The PDK used here is ASAP7 with modified .lib files: the timing, capacitance and power values were changed, while the .lef, .gds and wire RC files are unchanged. All results below are for the modified .lib, and differ from what the original PDK gives.

--- src/rtl/dot_product_seq_ctrl_if.sv ---
// Handshake bundle for the dot-product sequencer: start/busy control,
// chunk operand stream (in_*, a_in, b_in) and result port (out_*, res).
interface dot_product_seq_ctrl_if #(
  parameter int DEPTH = 4,
  parameter int CNT_W = 16
);
  logic                        start;
  logic [CNT_W-1:0]            num_chunks;
  logic                        busy;
  logic                        in_valid;
  logic                        in_ready;
  logic [DEPTH-1:0][7:0]       a_in;
  logic [DEPTH-1:0][7:0]       b_in;
  logic                        out_valid;
  logic                        out_ready;
  logic signed [31:0]          res;

  modport master (
    output start, num_chunks, in_valid,
    output a_in, b_in, out_ready,
    input  busy, in_ready, out_valid, res
  );

  modport slave (
    input  start, num_chunks, in_valid,
    input  a_in, b_in, out_ready,
    output busy, in_ready, out_valid, res
  );
endinterface

--- src/rtl/dot_product_seq_ctrl.sv ---
// Sequencer streaming num_chunks x DEPTH operand pairs through one
// dot-product datapath. Ports: clk, rst (async high), bus (slave side).
module dot_product_seq_ctrl #(
  parameter int DEPTH = 4,
  parameter int CNT_W = 16
) (
  input  logic                   clk,
  input  logic                   rst,
  dot_product_seq_ctrl_if.slave  bus
);

  localparam logic [1:0] IDLE  = 2'd0;
  localparam logic [1:0] ACCUM = 2'd1;
  localparam logic [1:0] DONE  = 2'd2;

  logic [1:0]         state;
  logic signed [31:0] acc;
  logic signed [31:0] res_q;
  logic [CNT_W-1:0]   remaining;
  logic signed [31:0] dp;
  logic signed [16:0] prod [DEPTH];

  // a is unsigned, b signed: zero-extend a so the multiply stays signed.
  always_comb begin
    dp = '0;
    for (int i = 0; i < DEPTH; i++) begin
      prod[i] = 17'($signed({1'b0, bus.a_in[i]}))
              * 17'($signed(bus.b_in[i]));
      dp = dp + 32'(prod[i]);
    end
  end

  always_ff @(posedge clk or posedge rst) begin
    if (rst) begin
      state     <= IDLE;
      acc       <= '0;
      res_q     <= '0;
      remaining <= '0;
    end else begin
      unique case (1'b1)
        (state == IDLE): begin
          if (bus.start) begin
            if (bus.num_chunks != '0) begin
              remaining <= bus.num_chunks;
              acc       <= '0;
              state     <= ACCUM;
            end else begin
              res_q <= '0;
              state <= DONE;
            end
          end
        end
        (state == ACCUM): begin
          if (bus.in_valid) begin
            acc       <= acc + dp;
            remaining <= remaining - CNT_W'(1);
            if (remaining == CNT_W'(1)) begin
              res_q <= acc + dp;
              state <= DONE;
            end
          end
        end
        (state == DONE): begin
          if (bus.out_ready) state <= IDLE;
        end
        default: state <= IDLE;
      endcase
    end
  end

  assign bus.busy      = (state != IDLE);
  assign bus.in_ready  = (state == ACCUM);
  assign bus.out_valid = (state == DONE);
  assign bus.res       = res_q;

endmodule

--- src/flat_wrapper.sv ---
// flat-port wrapper written by rule: the top's interface ports become plain ports
module dot_product_seq_ctrl_flat 
#(
  parameter int DEPTH = 4,
  parameter int CNT_W = 16
)
  (clk, rst, bus_start, bus_num_chunks, bus_in_valid, bus_a_in, bus_b_in, bus_out_ready, bus_busy, bus_in_ready, bus_out_valid, bus_res);
  dot_product_seq_ctrl_if #(.DEPTH(DEPTH), .CNT_W(CNT_W)) bus_i ();
  input  logic clk;
  input  logic rst;
  input wire logic [$bits(bus_i.start)-1:0] bus_start;
  input wire logic [$bits(bus_i.num_chunks)-1:0] bus_num_chunks;
  input wire logic [$bits(bus_i.in_valid)-1:0] bus_in_valid;
  input wire logic [$bits(bus_i.a_in)-1:0] bus_a_in;
  input wire logic [$bits(bus_i.b_in)-1:0] bus_b_in;
  input wire logic [$bits(bus_i.out_ready)-1:0] bus_out_ready;
  output wire logic [$bits(bus_i.busy)-1:0] bus_busy;
  output wire logic [$bits(bus_i.in_ready)-1:0] bus_in_ready;
  output wire logic [$bits(bus_i.out_valid)-1:0] bus_out_valid;
  output wire logic [$bits(bus_i.res)-1:0] bus_res;
  assign bus_i.start = bus_start;
  assign bus_i.num_chunks = bus_num_chunks;
  assign bus_i.in_valid = bus_in_valid;
  assign bus_i.a_in = bus_a_in;
  assign bus_i.b_in = bus_b_in;
  assign bus_i.out_ready = bus_out_ready;
  assign bus_busy = bus_i.busy;
  assign bus_in_ready = bus_i.in_ready;
  assign bus_out_valid = bus_i.out_valid;
  assign bus_res = bus_i.res;
  dot_product_seq_ctrl #(.DEPTH(DEPTH), .CNT_W(CNT_W)) u_core (.clk(clk), .rst(rst), .bus(bus_i));
endmodule
--- config.mk ---
export PLATFORM = asap7
export DESIGN_NAME = dot_product_seq_ctrl_flat
export DESIGN_NICKNAME = d
export VERILOG_FILES = /design/src/rtl/dot_product_seq_ctrl_if.sv /design/src/rtl/dot_product_seq_ctrl.sv /design/src/flat_wrapper.sv
export SDC_FILE = /design/constraint.sdc
export NUM_CORES = 1
export LEC_CHECK = 0
export BUFFER_PORTS_ARGS = -buffer_cell BUFx2_ASAP7_75t_R
export CORE_ASPECT_RATIO = 1.75
export CORE_UTILIZATION = 63
export CORNER = TC
export CTS_BUF_LIST = BUFx4_ASAP7_75t_R BUFx8_ASAP7_75t_R
export CTS_CLUSTER_SIZE = 40
export DETAILED_ROUTE_END_ITERATION = 8
export PLACE_DENSITY_LB_ADDON = 0.15
export SETUP_SLACK_MARGIN = 10.0
export SLEW_MARGIN = 10
export SYNTH_ARGS = -nofsm -noshare
export SYNTH_HDL_FRONTEND = slang
export SYNTH_SLANG_ARGS = --single-unit
export TC_NLDM_LIB_FILES = /design/modified/asap7sc7p5t_AO_RVT_TT_nldm_211120.lib /design/modified/asap7sc7p5t_INVBUF_RVT_TT_nldm_220122.lib /design/modified/asap7sc7p5t_OA_RVT_TT_nldm_211120.lib /design/modified/asap7sc7p5t_SIMPLE_RVT_TT_nldm_211120.lib /design/modified/asap7sc7p5t_SEQ_RVT_TT_nldm_220123.lib
--- constraint.sdc ---
# times in ps, capacitances in fF
create_clock -name clk -period 1420 [get_ports clk]
set_input_delay 284 -clock clk [delete_from_list [all_inputs] [get_ports clk]]
set_output_delay 284 -clock clk [all_outputs]
set_load 0.5 [all_outputs]
--- asap7_excerpts/config.mk ---
# Some lines of asap7/config.mk
# A value set with ?= is a default, which the design's own settings replace.
export DONT_USE_CELLS          = *x1p*_ASAP7* *xp*_ASAP7*
export DONT_USE_CELLS          += SDF* ICG*
export MIN_ROUTING_LAYER       ?= M2
export MIN_CLK_ROUTING_LAYER   ?= M4
export MAX_ROUTING_LAYER       ?= M7
--- asap7_excerpts/tech.lef ---
# Some lines of asap7/lef/asap7_tech_1x_201209.lef
LAYER M1
  TYPE ROUTING ;
  DIRECTION VERTICAL ;
  PITCH 0.036 ;
  WIDTH 0.018 ;
END M1
LAYER M2
  TYPE ROUTING ;
  DIRECTION HORIZONTAL ;
  WIDTH 0.018 ;
  PITCH 0.045 0.036 ;
END M2
LAYER M3
  TYPE ROUTING ;
  DIRECTION VERTICAL ;
  PITCH 0.036 ;
  WIDTH 0.018 ;
END M3
LAYER M4
  TYPE ROUTING ;
  DIRECTION HORIZONTAL ;
  PITCH 0.048 ;
  WIDTH 0.024 ;
END M4
LAYER M5
  TYPE ROUTING ;
  DIRECTION VERTICAL ;
  PITCH 0.048 ;
  WIDTH 0.024 ;
END M5
LAYER M6
  TYPE ROUTING ;
  DIRECTION HORIZONTAL ;
  PITCH 0.064 ;
  WIDTH 0.032 ;
END M6
LAYER M7
  TYPE ROUTING ;
  DIRECTION VERTICAL ;
  PITCH 0.064 ;
  WIDTH 0.032 ;
  TYPE ROUTING ;
  DIRECTION VERTICAL ;
END M7
# Some lines of asap7/lef/asap7sc7p5t_28_R_1x_220121a.lef
SITE asap7sc7p5t
  CLASS CORE ;
  SIZE 0.054 BY 0.270 ;
END asap7sc7p5t
--- asap7_excerpts/setRC.tcl ---
# Some lines of asap7/setRC.tcl
# kohm/um and fF/um, for estimates until the routed wires are extracted.
set_layer_rc -layer M2 -resistance 4.62311E-02 -capacitance 1.84542E-01
set_layer_rc -layer M3 -resistance 3.63251E-02 -capacitance 1.53955E-01
set_layer_rc -layer M4 -resistance 2.03083E-02 -capacitance 1.89434E-01
set_layer_rc -layer M5 -resistance 1.93005E-02 -capacitance 1.71593E-01
set_layer_rc -layer M6 -resistance 1.18619E-02 -capacitance 1.76146E-01
set_layer_rc -layer M7 -resistance 1.25311E-02 -capacitance 1.47030E-01
set_wire_rc -signal -resistance 3.23151E-02 -capacitance 1.73323E-01
set_wire_rc -clock -resistance 5.13971E-02 -capacitance 1.44549E-01
--- asap7_excerpts/modified/cells.lib ---
/* Modified .lib (not the original ASAP7 values) */
/* An excerpt, not the whole library; the values are the modified ones that the flow read. Cells:
   for some kinds of gate, the type with the most total area after synthesis of run 1. Some cells of
   the worst setup path after synthesis of run 1 are included. Delay tables are given for some arcs
   of that path, cut to the rows and columns near its slews and loads. Where several tables fit an
   arc's edges, the slowest sets its delay; tables that set no delay on this path are left out. The
   other tables are samples, cut to their first index points. Units and nominal conditions, the same
   in each file, are given once. Everything else is left out. */
/* /design/modified/asap7sc7p5t_AO_RVT_TT_nldm_211120.lib (modified) */
library (asap7sc7p5t_AO_RVT_TT_nldm_211120) {
  delay_model : table_lookup;
  capacitive_load_unit (1,ff);
  leakage_power_unit : "1pW";
  time_unit : "1ps";
  voltage_unit : "1V";
  nom_voltage : 0.7;
  lu_table_template (delay_template_7x7_x1) {
    variable_1 : input_net_transition;
    variable_2 : total_output_net_capacitance;
  }
  cell (AO21x1_ASAP7_75t_R) {
    area : 0.08748;
    leakage_power () {
      value : 140.746;
    }
    pin (Y) {
      direction : output;
      function : "(A1 * A2) + (B)";
      timing () {
        related_pin : "A2";
        timing_sense : positive_unate;
        timing_type : combinational;
        cell_fall (delay_template_7x7_x1) {
          index_1 ("5, 10, 20");
          index_2 ("0.72, 1.44");
          values ( \
            "13.4185, 15.5602", \
            "14.4278, 16.5721", \
            "16.5704, 18.7088" \
          );
        }
      }
    }
    pin (A1) {
      direction : input;
      capacitance : 0.556025;
    }
    pin (A2) {
      direction : input;
      capacitance : 0.57002;
    }
    pin (B) {
      direction : input;
      capacitance : 0.570737;
    }
  }
}
/* /design/modified/asap7sc7p5t_INVBUF_RVT_TT_nldm_220122.lib (modified) */
library (asap7sc7p5t_INVBUF_RVT_TT_nldm_211120) {
  lu_table_template (delay_template_7x7_x1) {
    variable_1 : input_net_transition;
    variable_2 : total_output_net_capacitance;
  }
  cell (BUFx2_ASAP7_75t_R) {
    area : 0.0729;
    leakage_power () {
      value : 143.247;
    }
    pin (Y) {
      direction : output;
      function : "A";
      timing () {
        related_pin : "A";
        timing_sense : positive_unate;
        timing_type : combinational;
        cell_fall (delay_template_7x7_x1) {
          index_1 ("5, 10");
          index_2 ("2.88, 5.76");
          values ( \
            "15.7079, 19.5498", \
            "16.954, 20.7963" \
          );
        }
      }
    }
    pin (A) {
      direction : input;
      capacitance : 0.512908;
    }
  }
  cell (INVx1_ASAP7_75t_R) {
    area : 0.04374;
    leakage_power () {
      value : 84.9236;
    }
    pin (Y) {
      direction : output;
      function : "!A";
      timing () {
        related_pin : "A";
        timing_sense : negative_unate;
        timing_type : combinational;
        cell_rise (delay_template_7x7_x1) {
          index_1 ("10, 20, 40");
          index_2 ("1.44, 2.88");
          values ( \
            "14.0552, 20.9486", \
            "18.475, 25.6092", \
            "25.0453, 34.1657" \
          );
        }
      }
    }
    pin (A) {
      direction : input;
      capacitance : 0.52074;
    }
  }
}
/* /design/modified/asap7sc7p5t_OA_RVT_TT_nldm_211120.lib (modified) */
library (asap7sc7p5t_OA_RVT_TT_nldm_211120) {
  lu_table_template (delay_template_7x7_x1) {
    variable_1 : input_net_transition;
    variable_2 : total_output_net_capacitance;
  }
  cell (OAI22x1_ASAP7_75t_R) {
    area : 0.1458;
    leakage_power () {
      value : 295.586;
    }
    pin (Y) {
      direction : output;
      function : "(!A1 * !A2) + (!B1 * !B2)";
      timing () {
        related_pin : "B2";
        timing_sense : negative_unate;
        timing_type : combinational;
        when : "(A1 * A2 * !B1)";
        cell_rise (delay_template_7x7_x1) {
          index_1 ("10, 20, 40");
          index_2 ("0.72, 1.44, 2.88");
          values ( \
            "11.7234, 14.203, 19.0896", \
            "14.5428, 17.0406, 21.8794", \
            "18.9277, 22.1316, 27.6705" \
          );
        }
      }
    }
    pin (A1) {
      direction : input;
      capacitance : 0.963243;
    }
    pin (A2) {
      direction : input;
      capacitance : 1.08738;
    }
    pin (B1) {
      direction : input;
      capacitance : 0.880873;
    }
    pin (B2) {
      direction : input;
      capacitance : 1.00961;
    }
  }
}
/* /design/modified/asap7sc7p5t_SIMPLE_RVT_TT_nldm_211120.lib (modified) */
library (asap7sc7p5t_SIMPLE_RVT_TT_nldm_211120) {
  lu_table_template (delay_template_7x7_x1) {
    variable_1 : input_net_transition;
    variable_2 : total_output_net_capacitance;
  }
  power_lut_template (power_template_7x7_x1) {
    variable_1 : input_transition_time;
    variable_2 : total_output_net_capacitance;
  }
  cell (AND2x2_ASAP7_75t_R) {
    area : 0.08748;
    leakage_power () {
      value : 139.301;
    }
    pin (Y) {
      direction : output;
      function : "(A * B)";
      timing () {
        related_pin : "B";
        timing_sense : positive_unate;
        timing_type : combinational;
        cell_fall (delay_template_7x7_x1) {
          index_1 ("10, 20, 40");
          index_2 ("1.44, 2.88");
          values ( \
            "15.5234, 17.8571", \
            "18.2794, 20.5979", \
            "23.1244, 25.5235" \
          );
        }
      }
      internal_power () {
        related_pin : "B";
        rise_power (power_template_7x7_x1) {
          index_1 ("5, 10");
          index_2 ("1.44, 2.88");
          values ( \
            "0.173346, 0.181194", \
            "0.169998, 0.177759" \
          );
        }
      }
    }
    pin (A) {
      direction : input;
      capacitance : 0.391494;
    }
    pin (B) {
      direction : input;
      capacitance : 0.426321;
    }
  }
  cell (FAx1_ASAP7_75t_R) {
    area : 0.20412;
    leakage_power () {
      value : 195.214;
    }
    pin (CON) {
      direction : output;
      function : "(!A * !B) + (!A * !CI) + (!B * !CI)";
      internal_power () {
        related_pin : "CI";
        when : "(!A * B)";
        rise_power (power_template_7x7_x1) {
          index_1 ("5, 10, 20");
          index_2 ("0.72, 1.44");
          values ( \
            "0.263324, 0.264346", \
            "0.261461, 0.262361", \
            "0.255777, 0.258508" \
          );
        }
      }
    }
    pin (SN) {
      direction : output;
      function : "(A * B * !CI) + (A * !B * CI) + (!A * B * CI) + (!A * !B * !CI)";
      timing () {
        related_pin : "A";
        timing_sense : non_unate;
        timing_type : combinational;
        cell_fall (delay_template_7x7_x1) {
          index_1 ("20, 40");
          index_2 ("0.72, 1.44, 2.88");
          values ( \
            "32.4406, 42.9987, 63.838", \
            "36.2606, 46.9979, 67.9495" \
          );
        }
      }
    }
    pin (A) {
      direction : input;
      capacitance : 1.99139;
    }
    pin (B) {
      direction : input;
      capacitance : 2.17641;
    }
    pin (CI) {
      direction : input;
      capacitance : 1.62896;
    }
  }
  cell (NAND2x1_ASAP7_75t_R) {
    area : 0.08748;
    leakage_power () {
      value : 75.7255;
    }
    pin (Y) {
      direction : output;
      function : "(!A) + (!B)";
      timing () {
        related_pin : "B";
        timing_sense : negative_unate;
        timing_type : combinational;
        cell_fall (delay_template_7x7_x1) {
          index_1 ("5, 10, 20");
          index_2 ("0.72, 1.44");
          values ( \
            "8.34854, 11.0845", \
            "10.424, 13.1514", \
            "13.0762, 16.7793" \
          );
        }
      }
    }
    pin (A) {
      direction : input;
      capacitance : 0.831754;
    }
    pin (B) {
      direction : input;
      capacitance : 0.831878;
    }
  }
  cell (NOR2x1_ASAP7_75t_R) {
    area : 0.08748;
    leakage_power () {
      value : 101.758;
    }
    pin (Y) {
      direction : output;
      function : "(!A * !B)";
      timing () {
        related_pin : "A";
        timing_sense : negative_unate;
        timing_type : combinational;
        cell_rise (delay_template_7x7_x1) {
          index_1 ("5, 10, 20");
          index_2 ("0.72, 1.44, 2.88");
          values ( \
            "11.3003, 14.7164, 21.4461", \
            "13.1311, 16.5741, 23.3388", \
            "16.0377, 19.869, 26.6699" \
          );
        }
      }
    }
    pin (A) {
      direction : input;
      capacitance : 1.1015;
    }
    pin (B) {
      direction : input;
      capacitance : 1.1189;
    }
  }
  cell (OR3x1_ASAP7_75t_R) {
    area : 0.08748;
    leakage_power () {
      value : 87.92;
    }
    pin (Y) {
      direction : output;
      function : "(A) + (B) + (C)";
    }
    pin (A) {
      direction : input;
      capacitance : 0.561934;
    }
    pin (B) {
      direction : input;
      capacitance : 0.525409;
    }
    pin (C) {
      direction : input;
      capacitance : 0.525681;
    }
  }
  cell (OR4x1_ASAP7_75t_R) {
    area : 0.10206;
    pin (Y) {
      direction : output;
      function : "(A) + (B) + (C) + (D)";
      timing () {
        related_pin : "C";
        timing_sense : positive_unate;
        timing_type : combinational;
        cell_fall (delay_template_7x7_x1) {
          index_1 ("10, 20");
          index_2 ("0.72, 1.44");
          values ( \
            "34.8008, 38.6272", \
            "36.7011, 40.5418" \
          );
        }
      }
    }
    pin (A) {
      direction : input;
      capacitance : 0.566366;
    }
    pin (B) {
      direction : input;
      capacitance : 0.524262;
    }
    pin (C) {
      direction : input;
      capacitance : 0.520388;
    }
    pin (D) {
      direction : input;
      capacitance : 0.53887;
    }
  }
  cell (TIEHIx1_ASAP7_75t_R) {
    area : 0.04374;
    leakage_power () {
      value : 0.745308;
    }
    pin (H) {
      direction : output;
      function : "1";
    }
  }
  cell (XNOR2x1_ASAP7_75t_R) {
    area : 0.17496;
    pin (Y) {
      direction : output;
      function : "(A * B) + (!A * !B)";
      timing () {
        related_pin : "A";
        timing_sense : positive_unate;
        timing_type : combinational;
        when : "B";
        cell_fall (delay_template_7x7_x1) {
          index_1 ("10, 20");
          index_2 ("1.44, 2.88");
          values ( \
            "18.8104, 22.4704", \
            "21.7051, 25.3622" \
          );
        }
      }
    }
    pin (A) {
      direction : input;
      capacitance : 1.20045;
    }
    pin (B) {
      direction : input;
      capacitance : 1.19792;
    }
  }
  cell (XNOR2x2_ASAP7_75t_R) {
    area : 0.16038;
    leakage_power () {
      value : 392.651;
    }
    pin (Y) {
      direction : output;
      function : "(A * B) + (!A * !B)";
    }
    pin (A) {
      direction : input;
      capacitance : 0.768397;
    }
    pin (B) {
      direction : input;
      capacitance : 0.742875;
    }
  }
}
/* /design/modified/asap7sc7p5t_SEQ_RVT_TT_nldm_220123.lib (modified) */
library (asap7sc7p5t_SEQ_RVT_TT_nldm_220123) {
  lu_table_template (delay_template_7x7) {
    variable_1 : input_net_transition;
    variable_2 : total_output_net_capacitance;
  }
  power_lut_template (passive_power_template_7x1) {
    variable_1 : input_transition_time;
  }
  cell (DFFASRHQNx1_ASAP7_75t_R) {
    area : 0.37908;
    leakage_power () {
      value : 279.898;
    }
    pin (QN) {
      direction : output;
      function : "IQN";
      timing () {
        related_pin : "CLK";
        timing_sense : non_unate;
        timing_type : rising_edge;
        cell_rise (delay_template_7x7) {
          index_1 ("5, 10, 20");
          index_2 ("0.72, 1.44");
          values ( \
            "46.6703, 51.3901", \
            "48.2397, 52.958", \
            "51.2932, 56.0272" \
          );
        }
      }
    }
    pin (CLK) {
      direction : input;
      capacitance : 0.462899;
      internal_power () {
        when : "(!D * !RESETN * !SETN * !QN)";
        rise_power (passive_power_template_7x1) {
          index_1 ("5, 10, 20");
          values ( \
            "0.37382, 0.369751, 0.362919" \
          );
        }
      }
    }
    pin (D) {
      direction : input;
      capacitance : 0.561679;
    }
    pin (RESETN) {
      direction : input;
      capacitance : 0.73979;
    }
    pin (SETN) {
      direction : input;
      capacitance : 1.07945;
    }
    ff (IQN,IQNN) {
      clear : "!SETN";
      clocked_on : "CLK";
      next_state : "!D";
      preset : "!RESETN";
    }
  }
}
# results with the modified .lib
-- Yosys cells after proc, flatten, opt, wreduce, memory -nomap -nowiden
Cells that the tools add are included.
- flip-flop bits (word level): 82
- bits of input ports: 85
- word-level logic and storage cells: 48
- $add $sub $neg: 5
- multipliers: 4
- eq/ne operators: 9
- mux-type cells: 19
- reductions and logical operators: 7
- operators by type and width (kind ; number):
    $mux 32 ; 7
    $pmux 32 s2 ; 2
    $mul 9x8->17 ; 4
    $mux 16 ; 3
    $add 32x17->32 ; 1
    $add 32x32->32 ; 1
    $pmux 16 s2 ; 1
    $add 18x17->19 ; 1
    $add 17x17->18 ; 1
    $eq 16x1->1 const B ; 1
    $reduce_bool 16->1 ; 1
    $sub 16x1->16 const B ; 1
    $mux 2 ; 5
    $ne 2x2->1 const B ; 5
    $reduce_and 4->1 ; 2
    $pmux 2 s3 ; 1
    $reduce_and 5->1 ; 1
    $reduce_bool 2->1 ; 2
    $eq 2x1->1 const B ; 1
    $eq 2x2->1 const B ; 1
    $logic_not 2->1 ; 1
    $ne 2x1->1 const B ; 1

-- Logic depth before layout (Yosys ltp)
Gate-level depths: netlist of run 1.
- depth in word-level cells: 8
- mapped depth: 43
- gate-level depth less buffers: 41

-- Worst setup path after synthesis of run 1
No wires, ideal clock.
- path type: input port to flip-flop
- start: input bus_b_in[4]
- end: register u_core.acc[24]
- library setup time: 25.1 ps
- arrival time: 1353.0 ps
- slack: 41.9 ps
- stages: 41
- path buffers: 1
- cells stage by stage: BUFx2 -> AND2x2 -> XNOR2x2 -> XNOR2x2 -> FAx1 -> INVx1 -> FAx1 -> INVx1 -> FAx1 -> INVx1 -> FAx1 -> INVx1 -> FAx1 -> INVx1 -> FAx1 -> INVx1 -> FAx1 -> XOR2x2 -> (+5 left out) -> FAx1 -> INVx1 -> FAx1 -> INVx1 -> FAx1 -> FAx1 -> FAx1 -> MAJx2 -> AO21x1 -> AO21x1 -> OR4x1 -> OA211x2 -> AOI21x1 -> AO221x1 -> AO222x2 -> NAND2x1 -> XNOR2x1 -> OAI22x1
- longest elaborated chain between the ends: 7
- ends and longest elaborated chain (what ; line ; text):
    start: declaration ; flat_wrapper.sv:15 ; input wire logic [$bits(bus_i.b_in)-1:0] bus_b_in;
    $mul 9x8->17 ; dot_product_seq_ctrl.sv:28 ; * 17'($signed(bus.b_in[i]));
    $add 17x17->18 ; dot_product_seq_ctrl.sv:29 ; dp = dp + 32'(prod[i]);
    $add 18x17->19 ; dot_product_seq_ctrl.sv:29 ;
    $add 32x17->32 ; dot_product_seq_ctrl.sv:29 ;
    $add 32x32->32 ; dot_product_seq_ctrl.sv:55 ; acc <= acc + dp;
    $mux 32 ; dot_product_seq_ctrl.sv:54 ; if (bus.in_valid) begin
    $pmux 32 s2 ; dot_product_seq_ctrl.sv:40 ; unique case (1'b1)
    end signal: assignment ; dot_product_seq_ctrl.sv:55 ;
    end: declaration ; dot_product_seq_ctrl.sv:17 ; logic signed [31:0] acc;
Every way passes these cells. The select of a mux whose other input is x is not followed.
A chain may end at the register's enable or synchronous reset.

-- Final worst setup path of run 1
- start: input bus_a_in[3]
- end: register u_core.acc[24]
- longest elaborated chain between the ends: 7
- ends and longest elaborated chain (what ; line ; text):
    start: declaration ; flat_wrapper.sv:14 ; input wire logic [$bits(bus_i.a_in)-1:0] bus_a_in;
    $mul 9x8->17 ; dot_product_seq_ctrl.sv:28 ;
    $add 17x17->18 ; dot_product_seq_ctrl.sv:29 ;
    $add 18x17->19 ; dot_product_seq_ctrl.sv:29 ;
    $add 32x17->32 ; dot_product_seq_ctrl.sv:29 ;
    $add 32x32->32 ; dot_product_seq_ctrl.sv:55 ;
    $mux 32 ; dot_product_seq_ctrl.sv:54 ;
    $pmux 32 s2 ; dot_product_seq_ctrl.sv:40 ;
Every way passes these cells. The select of a mux whose other input is x is not followed.

-- The excerpt's cells in the synthesized netlist of run 1
- instances and area (library cell ; number ; area of all instances (sq um)):
    FAx1 ; 222 ; 45.315
    DFFASRHQNx1 ; 82 ; 31.085
    AND2x2 ; 276 ; 24.144
    XNOR2x2 ; 123 ; 19.727
    INVx1 ; 423 ; 18.502
    AO21x1 ; 96 ; 8.398
    BUFx2 ; 100 ; 7.290
    NOR2x1 ; 78 ; 6.823
    NAND2x1 ; 68 ; 5.949
    XNOR2x1 ; 17 ; 2.974
    OAI22x1 ; 20 ; 2.916
    OR3x1 ; 27 ; 2.362
    OR4x1 ; 7 ; 0.714
    TIEHIx1 ; 1 ; 0.044
    other types (31) ; 365 ; 43.288
    all cells ; 1905 ; 219.531

-- Cell delays on the worst setup path before layout of run 1
No wires, ideal clock.
- path type: input port to flip-flop
- arrival at the input port: 284.0 ps
- arcs (library cell ; timing arc ; edges ; input transition (ps) ; fanout ; load capacitance (fF) ; cell delay (ps) ; output arrival (ps)):
    BUFx2 ; A to Y ; fall to fall ; 0.0 ; 10 ; 5.06 ; 17.4 ; 301.4
    AND2x2 ; B to Y ; fall to fall ; 15.6 ; 2 ; 1.70 ; 17.5 ; 318.9
    XNOR2x2 ; B to Y ; fall to rise ; 8.2 ; 1 ; 0.74 ; 24.0 ; 342.9
    XNOR2x2 ; B to Y ; rise to fall ; 8.4 ; 1 ; 2.18 ; 32.2 ; 375.0
    FAx1 ; B to CON ; fall to rise ; 12.6 ; 2 ; 1.89 ; 24.8 ; 399.9
    FAx1 ; CON to SN ; rise to fall ; 41.0 ; 1 ; 0.52 ; 13.1 ; 413.0
    INVx1 ; A to Y ; fall to rise ; 18.7 ; 1 ; 1.99 ; 20.6 ; 433.6
    FAx1 ; A to SN ; rise to fall ; 26.4 ; 1 ; 0.52 ; 30.7 ; 464.3
    INVx1 ; A to Y ; fall to rise ; 18.7 ; 1 ; 1.99 ; 20.6 ; 484.9
    FAx1 ; A to SN ; rise to fall ; 26.4 ; 1 ; 0.52 ; 30.7 ; 515.6
    INVx1 ; A to Y ; fall to rise ; 18.7 ; 1 ; 1.99 ; 20.6 ; 536.2
    FAx1 ; A to SN ; rise to fall ; 26.4 ; 1 ; 0.52 ; 30.7 ; 566.9
    (+20 left out) ; n/a ; n/a ; n/a ; n/a ; n/a ; n/a ; n/a
    FAx1 ; CI to CON ; rise to fall ; 46.0 ; 2 ; 2.00 ; 26.6 ; 1123.8
    MAJx2 ; B to Y ; fall to fall ; 33.5 ; 2 ; 1.61 ; 29.0 ; 1152.8
    AO21x1 ; A2 to Y ; fall to fall ; 10.4 ; 2 ; 0.98 ; 15.3 ; 1168.1
    AO21x1 ; A1 to Y ; fall to fall ; 8.3 ; 3 ; 1.78 ; 17.7 ; 1185.8
    OR4x1 ; C to Y ; fall to fall ; 11.8 ; 1 ; 0.36 ; 33.2 ; 1219.0
    OA211x2 ; C to Y ; fall to fall ; 11.5 ; 2 ; 1.90 ; 34.8 ; 1253.8
    AOI21x1 ; B to Y ; fall to rise ; 14.8 ; 1 ; 0.48 ; 8.7 ; 1262.5
    AO221x1 ; B2 to Y ; rise to rise ; 9.5 ; 3 ; 1.62 ; 20.2 ; 1282.7
    AO222x2 ; B1 to Y ; rise to rise ; 14.9 ; 3 ; 2.34 ; 22.0 ; 1304.7
    NAND2x1 ; B to Y ; rise to fall ; 12.7 ; 1 ; 1.20 ; 13.1 ; 1317.8
    XNOR2x1 ; A to Y ; fall to fall ; 16.5 ; 2 ; 1.99 ; 22.1 ; 1339.9
    OAI22x1 ; B2 to Y ; fall to rise ; 16.8 ; 1 ; 0.56 ; 13.1 ; 1353.0
- arrival time: 1353.0 ps
- data required time: 1394.9 ps
- slack: 41.9 ps

# results with the modified .lib
==> impl_metrics.json, run 1 <==
{
  "vias": 14960,
  "num-fill-cells": 1986,
  "drtIter0Drc": 315,
  "synthCells": 1905,
  "ys_seq_area_frac": 0.1416,
  "avgSynthCellArea_um2": 0.1152,
  "syn_to_final_growth_pct": 7.279,
  "root_buffer": "BUFx8",
  "ys.flop_type": "DFFASRHQNx1",
  "dp.final_hpwl_um": 3989,
  "async_reset_ff_frac": 1.000,
  "rows": 91,
  "drv_slew": 0,
  "synth_top_cell_by_area": "FAx1",
  "synth.yosys.warnings": 1,
  "end_kind": "register",
  "slowest_stage": "FAx1",
  "cts.clk_slew.worst_paths_ps": 12,
  "vias_per_cell": 6.673,
  "finalCriticalPeriod_ps": 1354,
  "r2r-start": "u_core.acc[4]",
  "setup_viol": 0,
  "grt-ovfl-total": 0,
  "io_pins": 120,
  "holdPathStages": 1,
  "numCtsBuffers": 9,
  "cts_num_sinks": 82,
  "htree_levels": 3,
  "min_path_type": "reg2reg",
  "place.gp.congestion": 0.6215,
  "initial_core_util": 0.6364,
  "slew_headroom": 0.2182,
  "clock_latency_ps": 40,
  "multi_input_area_um2": 162.1,
  "r2r_slack_ps": 786,
  "synth_top_cell_area_share": 0.2064,
  "rr_worst_depth": 22,
  "yosys-top-cells-area": "FAx1 (21%), DFFASRHQNx1 (14%), AND2x2 (11%)",
  "route.detailed.wl_per_inst_um": 1.991,
  "cp_common_cell": "FAx1",
  "die-area_um2": 430.1,
  "finalHoldViolations": 0,
  "path_class": "in2reg",
  "hold-worst-slack_ps": 49.35,
  "rsz0062_at_grt": "true",
  "arrival_ps": 1368,
  "maxCapViolCount": 0,
  "drc": 0,
  "worstPathMaxFanout": 9,
  "holdPathEnd": "u_core.bus.res[25]",
  "core_um2": 345.0,
  "antenna_left": 0,
  "portBuffers": 119,
  "cts_tree": "built",
  "grt_first_pass_wirelength_um": 7248,
  "diodes": 0,
  "fin_nets": 2363,
  "grt_start_max_net_pins": 65,
  "postCtsHoldBufs": 0,
  "slowest_delay_ps": 45,
  "syn_area_um2": 219.5,
  "fin_crit_sh": 0.9534,
  "die_height_um": 26.69,
  "synthTopCellsByCount": "INVx1 (423), AND2x2 (276), FAx1 (222)",
  "start_kind": "primary input",
  "skew_ps": 3.296,
  "grt_pass1_vias": 15190,
  "synth_seq_cells": 82,
  "ff_latch_area_um2": 31.08,
  "synthDistinctLibCells": 45,
  "tightest_slew_ps": 250.2,
  "fmax_ghz": 0.7387,
  "die_width_um": 16.11,
  "yosysMostFrequentCell": "INVx1",
  "grt_usage": 0.1299,
  "drt_wl_total_um": 4464,
  "reg2reg_to": "u_core.acc[24]",
  "cp.required_ps": 1434,
  "drive_above_1_share": 0.3650,
  "startpoint": "bus_a_in[3]",
  "final.setup.tns_ps": 0,
  "firstDrtPassIters": 4,
  "cts_buffer_depth": 2,
  "outcome": "finished, final reports clean",
  "min_from": "u_core.bus.res[25]"
}
[how the worst max path moves through the flow]
stage	end	cells after the start	slack (ps)
3_5_place_dp	u_core.acc[22]	40	-12
5_1_grt	u_core.acc[24]	44	6
6_report	u_core.acc[24]	44	66
4_1_cts	u_core.acc[24]	40	30
2_1_floorplan	u_core.acc[24]	41	42
3_3_place_gp	u_core.acc[22]	40	6
[layer usage]
| layer | track usage | wire [um] | vias up |
|---|---|---|---|
| M1 | - | - | 5499 |
| M2 | 0.2127 | 1122 | 8587 |
| M3 | 0.3443 | 2845 | 730 |
| M4 | 0.01435 | 269 | 145 |
| M5 | 0.04520 | 227 | 0 |
| M6 | 0 | 0 | 0 |
| M7 | 0 | 0 | - |
[critical path: cells and delay by family]
family | cells | cell delay (ps)
AO/OA/AOI/OAI | 7 | 138
AND/OR/NAND/NOR | 3 | 66
adder cells (fa/ha/maj) | 16 | 496
XOR/XNOR | 4 | 111
buffers and inverters | 14 | 266
[registers in the layout, summed over array words and instances (netlist names)]
signal,count
u_core.acc,32
u_core.bus.res,32
u_core.remaining,16
u_core.state,2
[cell type report]
cell class	count	area share
tie	82	0.01523
multi-input combinational	1293	0.6882
tap	182	0.02253
inverter	423	0.07881
clock inverter	4	0.001238
timing repair buffer	165	0.05442
sequential	82	0.1320
clock buffer	11	0.007553
[metrics by stage]
stage	area (um2)	util	instances	setup WS, ps
after global routing	235.5	0.6827	2242	5.704
after floorplan	223.1	-	1986	41.91
final	235.5	0.6827	2242	66.20
after detailed placement	232.2	0.6731	2215	-12.09
after CTS	234.3	0.6791	2230	29.68
after global placement	232.2	0.6731	2215	6.376
[cells by family (layout without fill, tap and decap cells)]
logic type,after synthesis,count (layout),synth area share
flops,82,82,0.1416
other cells,1,82,0.0001992
buf+inv,529,603,0.1201
fa+ha+maj,261,261,0.2297
simple gates,599,599,0.2447
compound gates,235,235,0.1178
xor+xnor,198,198,0.1458
[what timing repair did]
action | 4_1_cts | 5_1_grt
endpoints found under the setup margin | 0 | 18
resized for setup | 0 | 7
setup buffers | 0 | 12
[cells in the final DEF (no fill, tap or decap), types with 3 or more instances in the layout]
cell type | synthesis | routed
FAx1 | 222 | 222
AOI22x1 | 5 | 5
NAND3x1 | 3 | 3
BUFx8 | 0 | 9
BUFx3 | 5 | 43
OAI22x1 | 20 | 20
NAND2x1 | 68 | 68
AND2x2 | 276 | 275
OAI21x1 | 23 | 23
OR2x2 | 24 | 24
AO22x1 | 5 | 5
NOR3x1 | 3 | 3
NOR2x1 | 78 | 78
AND4x1 | 25 | 25
TIEHIx1 | 1 | 82
INVx2 | 0 | 4
OR3x1 | 27 | 27
INVx1 | 423 | 420
MAJx2 | 39 | 39
BUFx2 | 100 | 119
OA21x2 | 20 | 20
XNOR2x2 | 123 | 123
DFFASRHQNx1 | 82 | 82
OR4x1 | 7 | 7
AO221x1 | 4 | 4
XNOR2x1 | 17 | 17
AOI21x1 | 23 | 23
OA211x2 | 16 | 16
AO32x1 | 13 | 13
XOR2x2 | 57 | 57
AND3x1 | 78 | 78
AO21x1 | 96 | 96
OA22x2 | 3 | 3
OR5x1 | 3 | 3
Power of run 1 is left out: the tool's default activity adds up to more than one toggle a clock period on the data nets, which glitch-free logic cannot reach.
==> run 2, diff against run 1 <==
--- a/config.mk
+++ b/config.mk
@@ -7,7 +7,7 @@
 export LEC_CHECK = 0
 export BUFFER_PORTS_ARGS = -buffer_cell BUFx2_ASAP7_75t_R
 export CORE_ASPECT_RATIO = 1.75
-export CORE_UTILIZATION = 63
+export CORE_UTILIZATION = 57
 export CORNER = TC
 export CTS_BUF_LIST = BUFx4_ASAP7_75t_R BUFx8_ASAP7_75t_R
 export CTS_CLUSTER_SIZE = 40
==> constraint.sdc (replaced) <==
# times in ps, capacitances in fF
create_clock -name clk -period 1194 [get_ports clk]
set_input_delay 238.8 -clock clk [delete_from_list [all_inputs] [get_ports clk]]
set_output_delay 238.8 -clock clk [all_outputs]
set_load 0.5 [all_outputs]
# results with the modified .lib
==> run 2 against run 1 <==
The run now ends with negative setup slack unresolved. Core utilization fell by 0.56 points. Wire length rose by 3.6%. Clock-buffer cell count fell by 1. Sequential share of layout area fell by 1.1 points. Flip-flop and latch count did not move. Hold slack improved by 0.31 ps. Cell area rose by 9.1%. Worst setup slack got worse by 160 ps. Non-clock buffer count rose by 210.
==> impl_metrics.json, run 2 (synthesis gave the netlist of run 1 again) <==
{
  "final.setup.tns_ps": -2022,
  "min_from": "u_core.bus.res[21]",
  "reg2reg_to": "u_core.acc[22]",
  "final_common_cell": "INVx1",
  "root_buffer": "BUFx8",
  "drc": 0,
  "vias": 15760,
  "portBuffers": 119,
  "fin_crit_sh": 1.081,
  "setup_viol": 34,
  "htree_levels": 3,
  "cts_num_sinks": 82,
  "rr_worst_depth": 23,
  "initial_core_util": 0.5784,
  "path_class": "in2reg",
  "diodes": 0,
  "slowest_delay_ps": 44,
  "io_pins": 120,
  "min_path_type": "reg2reg",
  "grt_first_pass_wirelength_um": 7557,
  "cp_common_cell": "FAx1",
  "end_kind": "register",
  "hold-worst-slack_ps": 49.66,
  "numCtsBuffers": 9,
  "syn_to_final_growth_pct": 17.06,
  "finalCriticalPeriod_ps": 1291,
  "arrival_ps": 1313,
  "worstPathMaxFanout": 3,
  "drive_above_1_share": 0.4267,
  "cp.required_ps": 1216,
  "holdPathEnd": "u_core.bus.res[21]",
  "start_kind": "primary input",
  "drv_slew": 0,
  "route.detailed.wl_per_inst_um": 1.879,
  "cts.clk_slew.worst_paths_ps": 14,
  "firstDrtPassIters": 7,
  "drt_wl_total_um": 4623,
  "rsz0062_at_grt": "true",
  "slowest_stage": "FAx1",
  "startpoint": "bus_b_in[0]",
  "grt_pass1_vias": 16320,
  "r2r_slack_ps": 593,
  "die_height_um": 27.96,
  "holdPathStages": 1,
  "core_um2": 379.5,
  "rows": 95,
  "dp.final_hpwl_um": 4174,
  "grt_usage": 0.1227,
  "clock_latency_ps": 40,
  "cts_buffer_depth": 2,
  "grt-ovfl-total": 0,
  "fin_nets": 2573,
  "grt_start_max_net_pins": 65,
  "antenna_left": 0,
  "postCtsHoldBufs": 0,
  "slew_headroom": 0.3361,
  "die_width_um": 16.84,
  "r2r-start": "u_core.acc[4]",
  "skew_ps": 3.114,
  "outcome": "complete, but fails checks",
  "maxCapViolCount": 0,
  "vias_per_cell": 6.404,
  "place.gp.congestion": 0.6435,
  "fmax_ghz": 0.7748,
  "finalHoldViolations": 0,
  "cts_tree": "built",
  "final_cell_mix": "INVx1 (419), AND2x2 (254), BUFx3 (252)",
  "violations": "negative setup slack",
  "fin_util": 0.6771,
  "setup_slack_ps": -96.63,
  "die-area_um2": 470.7,
  "tightest_slew_ps": 212.4,
  "drtIter0Drc": 331
}
-- run 2: cell types whose count changed in the layout (fill, tap and decap cells not counted), sizes merged --
cell,delta
BUF,+209
INV,+2
-- run 2: worst max-delay path by stage --
| stage | to | slack, ps | depth (start not counted) |
|---|---|---|---|
| final | u_core.acc[22] | -97 | 42 |
| after global routing | u_core.acc[22] | -142 | 42 |
| after CTS | u_core.acc[22] | -96 | 42 |
| after detailed placement | u_core.acc[22] | -170 | 43 |
| after global placement | u_core.acc[22] | -155 | 43 |
| after floorplan | u_core.acc[24] | -105 | 41 |
-- run 2: routing by layer --
layer	vias to the layer above	GRT usage	routed length, um
M1	5924	-	-
M2	9042	0.2018	1213
M3	701	0.3223	2923
M4	93	0.01845	300
M5	0	0.03694	186
M6	0	0	0
M7	-	0	0
-- run 2: worst max-delay path: cells and delay by family --
| kind | cells | cell delay (ps) |
|---|---|---|
| fa+ha+maj | 16 | 516 |
| buf+inv | 13 | 263 |
| compound gates | 8 | 158 |
| xor+xnor | 3 | 88 |
| simple gates | 2 | 44 |
-- run 2: what timing repair did --
action / in CTS / in global routing
setup buffers: 13 / 5
resized for setup: 36 / 11
pin swaps: 59 / 38
endpoints found under the hold margin: 0 / 0
endpoints found under the setup margin: 44 / 48
-- run 2: area by class of cell --
class	instances	area [um2]
Clock buffer	10	1.677
Clock inverter	6	0.5978
Fill cell	2192	122.5
Inverter	423	18.59
Multi-Input combinational cell	1293	163.6
Sequential cell	82	31.08
Tap cell	190	5.540
Tie cell	82	3.587
Timing Repair Buffer	375	32.29
-- run 2: metrics by stage --
step / instances / worst slack (ps) / cell area (um2)
4_1_cts: 2457 / -95.55 / 256.1
3_3_place_gp: 2428 / -154.9 / 251.3
6_report: 2461 / -96.63 / 257.0
3_5_place_dp: 2428 / -169.9 / 251.3
5_1_grt: 2461 / -142.2 / 257.0
2_1_floorplan: 1986 / -104.9 / 225.5
Power of run 2 is left out for the same reason.
==> run 3, diff against run 2 <==
--- a/config.mk
+++ b/config.mk
@@ -13,6 +13,7 @@
 export CTS_CLUSTER_SIZE = 40
 export DETAILED_ROUTE_END_ITERATION = 8
 export PLACE_DENSITY_LB_ADDON = 0.15
+export REMOVE_ABC_BUFFERS = 1
 export SETUP_SLACK_MARGIN = 10.0
 export SLEW_MARGIN = 10
 export SYNTH_ARGS = -nofsm -noshare
# results with the modified .lib
==> run 3 against run 2 <==
The flow still finishes with violations (negative setup slack). Core utilization rose by 0.91 points. Wire length is 4.6% higher. Hold slack worse by 0.052 ps. Via count grew 2.1%. Final cell count increased by 0.81%. First-iteration DRC count decreased by 6.6%.
==> impl_metrics.json, run 3 (synthesis gave the netlist of run 1 again) <==
{
  "groute.layer.m3.usage": 0.3331,
  "maxCapViolCount": 0,
  "drtIter0Drc": 309,
  "final_cell_mix": "INVx1 (421), BUFx3 (261), AND2x2 (254)",
  "grt_first_pass_wirelength_um": 7754,
  "grt-ovfl-total": 0,
  "dp.final_hpwl_um": 4296,
  "violations": "negative setup slack",
  "slowest_stage": "FAx1",
  "fin_nets": 2593,
  "drive_above_1_share": 0.4313,
  "numCtsBuffers": 9,
  "die_width_um": 16.84,
  "cts.clk_slew.worst_paths_ps": 14,
  "vias": 16090,
  "rows": 95,
  "place.gp.congestion": 0.6087,
  "drv_slew": 0,
  "drt_wl_total_um": 4836,
  "finalCriticalPeriod_ps": 1282,
  "cp.required_ps": 1210,
  "slew_headroom": 0.2326,
  "slowest_delay_ps": 60,
  "grt_pass1_vias": 16420,
  "syn_to_final_growth_pct": 18.64,
  "cts_tree": "built",
  "final.setup.tns_ps": -1827,
  "firstDrtPassIters": 4,
  "route.detailed.wl_per_inst_um": 1.949,
  "layoutNonFillerInstCount": 2481,
  "vias_per_cell": 6.486,
  "diodes": 0,
  "arrival_ps": 1298,
  "io_pins": 120,
  "outcome": "complete, but fails checks",
  "final_common_cell": "INVx1",
  "pre_cts_ws_ps": -167.3,
  "min_path_type": "reg2reg",
  "die-area_um2": 470.7,
  "die_height_um": 27.96,
  "drc": 0,
  "htree_levels": 3,
  "grt_start_max_net_pins": 65,
  "skew_ps": 4.024,
  "setup_slack_ps": -88.38,
  "portBuffers": 119,
  "grt_usage": 0.1266,
  "grt_use_m2": 0.1996,
  "initial_core_util": 0.5784,
  "end_kind": "register",
  "dp_cells": 2439,
  "busiest_layer": "M3",
  "postCtsHoldBufs": 0,
  "path_class": "in2reg",
  "root_buffer": "BUFx8",
  "tightest_slew_ps": 245.6,
  "setup_viol": 28,
  "cts_num_sinks": 82,
  "finalHoldViolations": 0,
  "fin_util": 0.6863,
  "fin_crit_sh": 1.074,
  "num-fill-cells": 2176,
  "start_kind": "primary input",
  "worstPathMaxFanout": 9,
  "cts_buffer_depth": 2,
  "use_m4": 0.01545,
  "fmax_ghz": 0.7798,
  "cp_common_cell": "FAx1",
  "antenna_left": 0,
  "clock_latency_ps": 41,
  "core_um2": 379.5,
  "rsz0062_at_grt": "true"
}
[run 3: final timing paths]
kind | start | end | slack, ps | cells past startpoint
worst max-delay path | bus_a_in[0] | u_core.acc[24] | -88 | 40
worst min-delay path | u_core.bus.res[30] | u_core.bus.res[30] | 50 | 1
worst max register to register | u_core.acc[4] | u_core.acc[24] | 592 | 23
worst min register to register | u_core.bus.res[30] | u_core.bus.res[30] | 50 | 1
max in group asynchronous | rst | u_core.acc[14] | 860 | 3
min in group asynchronous | rst | u_core.state[1] | 222 | 2
[run 3: final cells by class]
| class | count | area (um2) | share of cell area |
|---|---|---|---|
| sequential | 82 | 31.08 | 0.1193 |
| tap | 190 | 5.540 | 0.02127 |
| multi-input combinational | 1293 | 163.6 | 0.6282 |
| inverter | 423 | 18.55 | 0.07120 |
| timing repair buffer | 395 | 35.04 | 0.1345 |
| tie | 82 | 3.587 | 0.01377 |
| clock inverter | 7 | 1.458 | 0.005598 |
| clock buffer | 9 | 1.575 | 0.006046 |
[run 3: worst max-delay path, delay by kind of cell]
family / cells / cell delay (ps)
fa+ha+maj: 15 / 516
compound gates: 7 / 138
xor+xnor: 4 / 126
simple gates: 3 / 58
buf+inv: 11 / 214
[run 3: through the flow]
step	hold WS (ps)	area (um2)
floorplan	47.74	215.2
global placement	49.60	251.8
detailed placement	50.19	251.8
CTS	49.81	258.5
global route	51.24	260.5
finish	49.60	260.5
[run 3: layer usage]
layer  part of all wire  wire length, um  up-vias
M1                    -                -     5963
M7               0.0021               10        -
M4                0.057              278      139
M3                 0.64             3086      777
M5                0.056              270        2
M6                    0                0        2
M2                 0.25             1191     9208
[run 3: what timing repair did]
action,in CTS,in global routing
resized for setup,49,30
pin swaps,81,51
cloned,0,0
endpoints found under the setup margin,44,48
hold endpoints to repair,0,0
setup buffers,19,9
Power of run 3 is left out for the same reason.
